**src/rtl/hazard_ctrl.sv**
```systemverilog
// Hazard and sequencing controller for the five-stage pipeline: stage holds and
// flushes, EX operand forwarding, multi-cycle multiply sequencing, stall counter.
module hazard_ctrl #(
   parameter int MUL_CYCLES = 4,
   parameter int CNT_W      = 16
) (
   input  logic             Clock,
   input  logic             Reset,
   input  logic [4:0]       RsAddrD,
   input  logic [4:0]       RtAddrD,
   input  logic             UsesRsD,
   input  logic             UsesRtD,
   input  logic [4:0]       RsAddrE,
   input  logic [4:0]       RtAddrE,
   input  logic [4:0]       RAddrE,
   input  logic             RegWriteE,
   input  logic             MemReadE,
   input  logic             MULOpE,
   input  logic             BranchTakenE,
   input  logic [4:0]       RAddrM,
   input  logic             RegWriteM,
   input  logic [4:0]       RAddrW,
   input  logic             RegWriteW,
   input  logic             MemBusyM,
   output logic             HoldPC,
   output logic             HoldFD,
   output logic             HoldDE,
   output logic             HoldEM,
   output logic             FlushFD,
   output logic             FlushDE,
   output logic             FlushEM,
   output logic             FlushMW,
   output logic [1:0]       FwdA,
   output logic [1:0]       FwdB,
   output logic             MulBusy,
   output logic [CNT_W-1:0] StallCycles
);

   typedef enum logic {S_IDLE, S_MUL} state_t;

   localparam bit         MUL_MULTI = (MUL_CYCLES > 1);
   localparam logic [3:0] MUL_LOAD  = MUL_MULTI ? 4'(MUL_CYCLES - 2) : 4'd0;

   state_t           state;
   state_t           state_next;
   logic [3:0]       count;
   logic [3:0]       count_next;
   logic             mul_stall;
   logic             load_use;
   logic [CNT_W-1:0] stall_cnt;

   // MEM holds the younger result, so it wins over WB; r0 is never forwarded.
   function automatic logic [1:0] fwd_sel(
      input logic [4:0] src,
      input logic       wr_m,
      input logic [4:0] dst_m,
      input logic       wr_w,
      input logic [4:0] dst_w
   );
      if (wr_m && dst_m != 5'd0 && dst_m == src) return 2'b10;
      if (wr_w && dst_w != 5'd0 && dst_w == src) return 2'b01;
      return 2'b00;
   endfunction

   // The first stall cycle comes straight from IDLE, so a multiply stalls
   // MUL_CYCLES-1 cycles and advances on the last one.
   assign mul_stall = (state == S_IDLE && MULOpE && MUL_MULTI) ||
                      (state == S_MUL && count != 4'd0);

   assign load_use = MemReadE && RegWriteE && RAddrE != 5'd0 &&
                     ((UsesRsD && RsAddrD == RAddrE) || (UsesRtD && RtAddrD == RAddrE));

   // NOTE: state registers use non-blocking assignments so every flop samples
   // pre-edge values regardless of block ordering.
   always_ff @(posedge Clock) begin
      if (Reset) begin
         state <= S_IDLE;
         count <= 4'd0;
      end else begin
         state <= state_next;
         count <= count_next;
      end
   end

   // NOTE: every variable gets a default first so no path leaves it unassigned
   // and no latch is inferred.
   always_comb begin
      state_next = state;
      count_next = count;
      if (!MemBusyM) begin
         case (state)
            S_IDLE: begin
               if (MULOpE && MUL_MULTI) begin
                  state_next = S_MUL;
                  count_next = MUL_LOAD;
               end
            end
            S_MUL: begin
               if (count != 4'd0) count_next = count - 4'd1;
               else               state_next = S_IDLE;
            end
            default: state_next = S_IDLE;
         endcase
      end
   end

   always_comb begin
      HoldPC  = 1'b0;
      HoldFD  = 1'b0;
      HoldDE  = 1'b0;
      HoldEM  = 1'b0;
      FlushFD = 1'b0;
      FlushDE = 1'b0;
      FlushEM = 1'b0;
      FlushMW = 1'b0;
      FwdA    = fwd_sel(RsAddrE, RegWriteM, RAddrM, RegWriteW, RAddrW);
      FwdB    = fwd_sel(RtAddrE, RegWriteM, RAddrM, RegWriteW, RAddrW);
      MulBusy = mul_stall && !Reset;
      if (Reset) begin
         FlushFD = 1'b1;
         FlushDE = 1'b1;
         FlushEM = 1'b1;
         FlushMW = 1'b1;
         FwdA    = 2'b00;
         FwdB    = 2'b00;
      end else if (MemBusyM) begin
         HoldPC  = 1'b1;
         HoldFD  = 1'b1;
         HoldDE  = 1'b1;
         HoldEM  = 1'b1;
         FlushMW = 1'b1;
      end else if (mul_stall) begin
         HoldPC  = 1'b1;
         HoldFD  = 1'b1;
         HoldDE  = 1'b1;
         FlushEM = 1'b1;
      end else if (BranchTakenE) begin
         // Any load-use consumer sits in DEC and is squashed here.
         FlushFD = 1'b1;
         FlushDE = 1'b1;
      end else if (load_use) begin
         HoldPC  = 1'b1;
         HoldFD  = 1'b1;
         FlushDE = 1'b1;
      end
   end

   always_ff @(posedge Clock) begin
      if (Reset)                                   stall_cnt <= '0;
      else if (HoldPC && stall_cnt != {CNT_W{1'b1}}) stall_cnt <= stall_cnt + CNT_W'(1);
   end

   assign StallCycles = stall_cnt;

   mul_branch_excl: assert property (@(posedge Clock) disable iff (Reset)
      !(MULOpE && BranchTakenE));

   hold_flush_excl: assert property (@(posedge Clock)
      !((HoldFD && FlushFD) || (HoldDE && FlushDE) || (HoldEM && FlushEM)));

endmodule

```
**config.mk**
```make
export PLATFORM = ihp-sg13g2
export DESIGN_NAME = hazard_ctrl
export DESIGN_NICKNAME = d
export VERILOG_FILES = /design/src/rtl/hazard_ctrl.sv
export SDC_FILE = /design/constraint.sdc
export NUM_CORES = 1
export LEC_CHECK = 0
export ABC_AREA = 1
export CORE_MARGIN = 20
export CORE_UTILIZATION = 34
export CTS_CLUSTER_DIAMETER = 50
export DETAILED_ROUTE_END_ITERATION = 16
export DONT_BUFFER_PORTS = 1
export GPL_ROUTABILITY_DRIVEN = 0
export PLACE_DENSITY = 0.59
export SYNTH_ARGS = -nofsm -noshare
export SYNTH_HDL_FRONTEND = slang
export SYNTH_SLANG_ARGS = --single-unit
```
**constraint.sdc**
```tcl
create_clock -name Clock -period 3.9 [get_ports Clock]
set_input_delay 0.78 -clock Clock [delete_from_list [all_inputs] [get_ports Clock]]
set_output_delay 0.78 -clock Clock [all_outputs]
set_load 0.01 [all_outputs]
```
======== Yosys cells after proc, flatten, opt, wreduce, memory -nomap -nowiden ========
Index checks and enable logic that the tools add are counted.
operators by class
  add/sub/neg operators ................... 2
  eq/ne operators ......................... 9
  muxes and demuxes ....................... 43
  bitwise operators ....................... 2
  reductions and logical operators ........ 23
operator list
  operator                                           number
  == test 5 bit                                      6
  2-to-1 mux 1 bit                                   29
  2-to-1 mux 2 bit                                   10
  adder 16 x 1 -> 16 bit (second input constant)     1
  != test 16 bit (second input constant)             1
  logical AND 1 bit                                  15
  nonzero test 5 bit                                 3
  2-to-1 mux 4 bit                                   2
  one-hot mux 4 bit (2 select lines)                 1
  nonzero test 4 bit                                 1
  subtractor 4 x 1 -> 4 bit (second input constant)  1
  AND reduction 3 bit                                1
  logical OR 1 bit                                   2
  != test 2 x 1 -> 1 bit (second input constant)     1
  != test 2 bit (second input constant)              1
  NOT 1 bit                                          2
  one-hot mux 1 bit (2 select lines)                 1
  logical NOT 1 bit                                  1
word-level totals
  flip-flop bits (word level) ............. 21
  input bits .............................. 46
  output and inout port bits .............. 29

======== Logic depth before layout (Yosys ltp) ========
  depth in word-level cells ............... 10
  mapped depth ............................ 14
  depth with buffers taken out ............ 14

======== Least setup slack after synthesis ========
Ideal clock, no wire load.
  path type ............................... input-to-output
  start ................................... input MULOpE
  end ..................................... output HoldPC
  arrival time ............................ 1,619 ps
  data required time ...................... 3,120 ps
  slack ................................... 1,501 ps
  stages on the path ...................... 10
  path buffers ............................ 2
  path through ............................ nor2_1 -> a21oi_1 -> inv_1 -> nor2_1 -> nor2_1 -> inv_1 -> a21oi_1 -> inv_1 -> buf_2 -> buf_1
between the ends
  longest elaborated chain between the ends .. 5
ends and longest elaborated chain
  what                           line  text
  start, declared                18    input logic MULOpE,
  logical AND 1 bit              67    assign mul_stall = (state == S_IDLE && MULOpE && MUL_MULTI) ||
  logical OR 1 bit               67
  2-to-1 mux 1 bit (3 in a row)  n/a
  end, declared                  25    output logic HoldPC,
Every way passes these cells.

======== Worst setup path after layout ========
  start ................................... input MULOpE
  end ..................................... output HoldFD
between the ends
  longest elaborated chain between the ends .. 5
ends and longest elaborated chain
  what               line  text
  logical AND 1 bit  67
  logical OR 1 bit   67
  2-to-1 mux 1 bit   132   end else if (mul_stall) begin
  2-to-1 mux 1 bit   126   end else if (MemBusyM) begin
  2-to-1 mux 1 bit   119   if (Reset) begin
  end, declared      26    output logic HoldFD,
Every way passes these cells.

==> impl_metrics.csv <==
group,metric,value,unit
finish,fin_util,38.68,%
synth,yosysWarnings,1,
detailed_routing,drt-total-wl,6063,µm
clock_network,insertion_delay,190,ps
floorplan,nWellTaps,0,
hold_path,hp-start,"count[3]$_SDFFE_PP0P_",
critical_path,rr_worst_depth,14,
finish,post-route-cell-area,0.003115,mm²
timing,drv_slew,0,
critical_path,reg2reg_from,"count[1]$_SDFFE_PP0P_",
synth,syn_avg_cell_area,13.00,µm²
place,dp_hpwl,5119,µm
floorplan,die-width,133.2,µm
detailed_routing,via_per_inst,5.524,
detailed_routing,metal4_length,13,µm
synth,synth_area,0.002952,mm²
timing,rsz0062_at_grt,"false",
run,drv_cap,0,
floorplan,initial_core_util,36.65,%
clock_network,htreeDepth,2,
critical_path,crit_family,"buffers and inverters",
timing,slew_headroom,88.80,%
clock_network,ctsResizeCount,0,
detailed_routing,wl_metal3,3104,µm
hold_path,hold_depth,2,
detailed_routing,first_pass_iters,4,
synth,yosysTopAreaCell,"dfrbpq_1",
detailed_routing,ant_nets,0,
power_and_ir_drop,ir_drop,0.6676,mV
clock_network,ctsHoldBuffers,0,
clock_network,clkSlewWorstSetupHoldPaths,50,ps
finish,area_growth,5.531,%
critical_path,worst_path_max_delay_cell,"inv_1",
global_routing,grt_usage,4.770,%
detailed_routing,num_vias,1392,
synth,synth_most_common_cell,"nor2_1",
critical_path,max_stage_delay,260,ps
synth,ys_seq_area_share,34.85,%
synth,synth_commonest_cells,"nor2_1 (32), nand2_1 (29), inv_1 (27)",
timing,drv_fanout,0,
detailed_routing,metal2_length,2945,µm
synth,synth_cell_types,26,
synth,syn_inst,227,
critical_path,critPathRequiredTime,3120,ps
global_routing,antenna_found_initial,0,
finish,fin_nets,297,
clock_network,clock_path_buffers,2,
critical_path,r2r-end,"StallCycles[10]$_SDFFE_PP0P_",
clock_network,root_buffer,"buf_4",
critical_path,criticalPathCategory,"input port to output pin",
critical_path,critPathBufInv,3,
hold_path,holdPathEnd,"count[3]$_SDFFE_PP0P_",
global_routing,grt_first_pass_wirelength,9208,µm
synth,ys_ff_latch,21,
timing,setup_viol,0,
hold_path,holdCritPathClass,"register to register",
global_routing,grt_max_degree,16,
floorplan,fp-row-count,23,
timing,hold_viol,0,
timing,layout_min_cycle_time,2534,ps
place,dpl_cell_area,0.003026,mm²
timing,fmax,0.3947,GHz
synth,yosys-top-cells-area,"dfrbpq_1 (35%), nor2_1 (7.9%), xor2_1 (7.9%), xnor2_1 (7.4%), nand2_1 (7.1%)",
detailed_routing,wl_per_cell,24.06,µm
critical_path,crit_chain,"nor2_1 > a21oi_1 > inv_1 > nor2_1 > nor2_1 > inv_1 > a21oi_1 > inv_1",
global_routing,first_global_vias,1407,
finish,drive_gt1_share,6.349,%
synth,synth_top_flop_cell,"dfrbpq_1",
floorplan,core-area,0.008054,mm²
floorplan,die_h,133.2,µm
clock_network,cts_setup_buffers,0,
critical_path,r2r_slack,1880,ps
timing,worst_pin_slew,280.9,ps
detailed_routing,drc,0,
clock_network,cts_sinks,21,
timing,finalCritPeriodShare,64.96,%
clock_network,cts_made_buffers,5,
power_and_ir_drop,powerDensity,147.6,mW/mm²
global_routing,grt-ovfl-total,0,
power_and_ir_drop,p_leak,311.5,nW
critical_path,worstPathArrival,1750,ps
critical_path,crit_fanout,7,
critical_path,start_kind,"input port",
timing,hold_slack,278.8,ps
place,portBuffers,0,
clock_network,cts_tree,"done",
synth,synth.top_cell.area_share,34.85,%
finish,nFillCells,541,
critical_path,worst_setup_path_end_kind,"output pin",
floorplan,io_pins,75,
finish,antenna_cells,0,
run_status,status,"finished, final reports clean",
floorplan,die-area,0.01774,mm²
timing,tns,0,ps
timing,skew,3.388,ps
detailed_routing,drt_iter0_drc,40,
how the worst max path moves through the flow:
stage | from | to | slack [ps] | depth (start not counted)
global route | MULOpE | HoldFD | 1190 | 8
finish | MULOpE | HoldFD | 1370 | 8
floorplan | MULOpE | HoldPC | 1500 | 10
global placement | MULOpE | HoldPC | 1400 | 8
detailed placement | MULOpE | HoldPC | 1320 | 8
CTS | MULOpE | HoldPC | 1320 | 8
cell type report:
class | instances | area (µm²) | share of cell area, %
Clock inverter | 3 | 16.33 | 0.5242
Timing Repair Buffer | 3 | 21.77 | 0.6989
Multi-Input combinational cell | 169 | 1655 | 53.12
Clock buffer | 5 | 72.58 | 2.330
Inverter | 30 | 168.7 | 5.416
Sequential cell | 21 | 1029 | 33.02
Tie cell | 21 | 152.4 | 4.892
worst min-delay path: stages, from the launching register on:
cell and delay [ps]:
dfrbpq_1 190, inv_1 30, nor3_1 30
power breakdown:
group | internal (W) | switching [W] | total [W]
sequential | 0.000300 | 0.00000586 | 0.000306
combinational | 0.0000211 | 0.0000310 | 0.0000521
clock | 0.0000496 | 0.0000522 | 0.000102
total | 0.000370 | 0.0000890 | 0.000460
layer usage:
metal / track usage (%) / up-vias / part of all wire (%)
Metal4: 0 / 0 / 0.21
Metal2: 10.96 / 616 / 49
Metal3: 8.399 / 4 / 51
Metal1: - / 772 / -
Metal5: 0 / - / 0
logic make-up after synthesis:
family / after synthesis / share of synthesized area (%)
compound gates: 30 / 9.770
simple gates: 108 / 31.04
xor+xnor: 31 / 15.24
flops: 21 / 34.85
other cells: 1 / 0.2459
buf+inv: 36 / 8.851
cell usage in the layout (no fill, tap or decap), types with 3 or more instances in the layout:
| cell | synthesis | routed |
|---|---|---|
| nand3_1 | 11 | 11 |
| o21ai_1 | 7 | 7 |
| nand2b_1 | 4 | 4 |
| xnor2_1 | 15 | 15 |
| nand2_2 | 4 | 4 |
| nor3_1 | 8 | 8 |
| xor2_1 | 16 | 16 |
| nor2_1 | 32 | 32 |
| nor2b_1 | 6 | 6 |
| nor3_2 | 3 | 3 |
| a21oi_1 | 18 | 18 |
| nand2_1 | 29 | 29 |
| dfrbpq_1 | 21 | 21 |
| tiehi | 1 | 21 |
| buf_4 | 1 | 5 |
| nand4_1 | 7 | 7 |
| nor4_1 | 3 | 3 |
| buf_1 | 2 | 3 |
| inv_1 | 27 | 30 |
| inv_2 | 3 | 3 |
per-stage QoR:
step	power, W	std cells	worst slack [ps]
6_report	0.0004598	252	1366
5_1_grt	0.0004819	252	1194
4_1_cts	0.0004657	252	1321
3_5_place_dp	0.0003619	244	1323
3_3_place_gp	0.0003615	244	1404
2_1_floorplan	0.0003530	247	1501
registers in the layout (all words and copies together) (netlist names):
register	flops
StallCycles	16
count	4
state	1
Power figures use the tool's default switching activity.
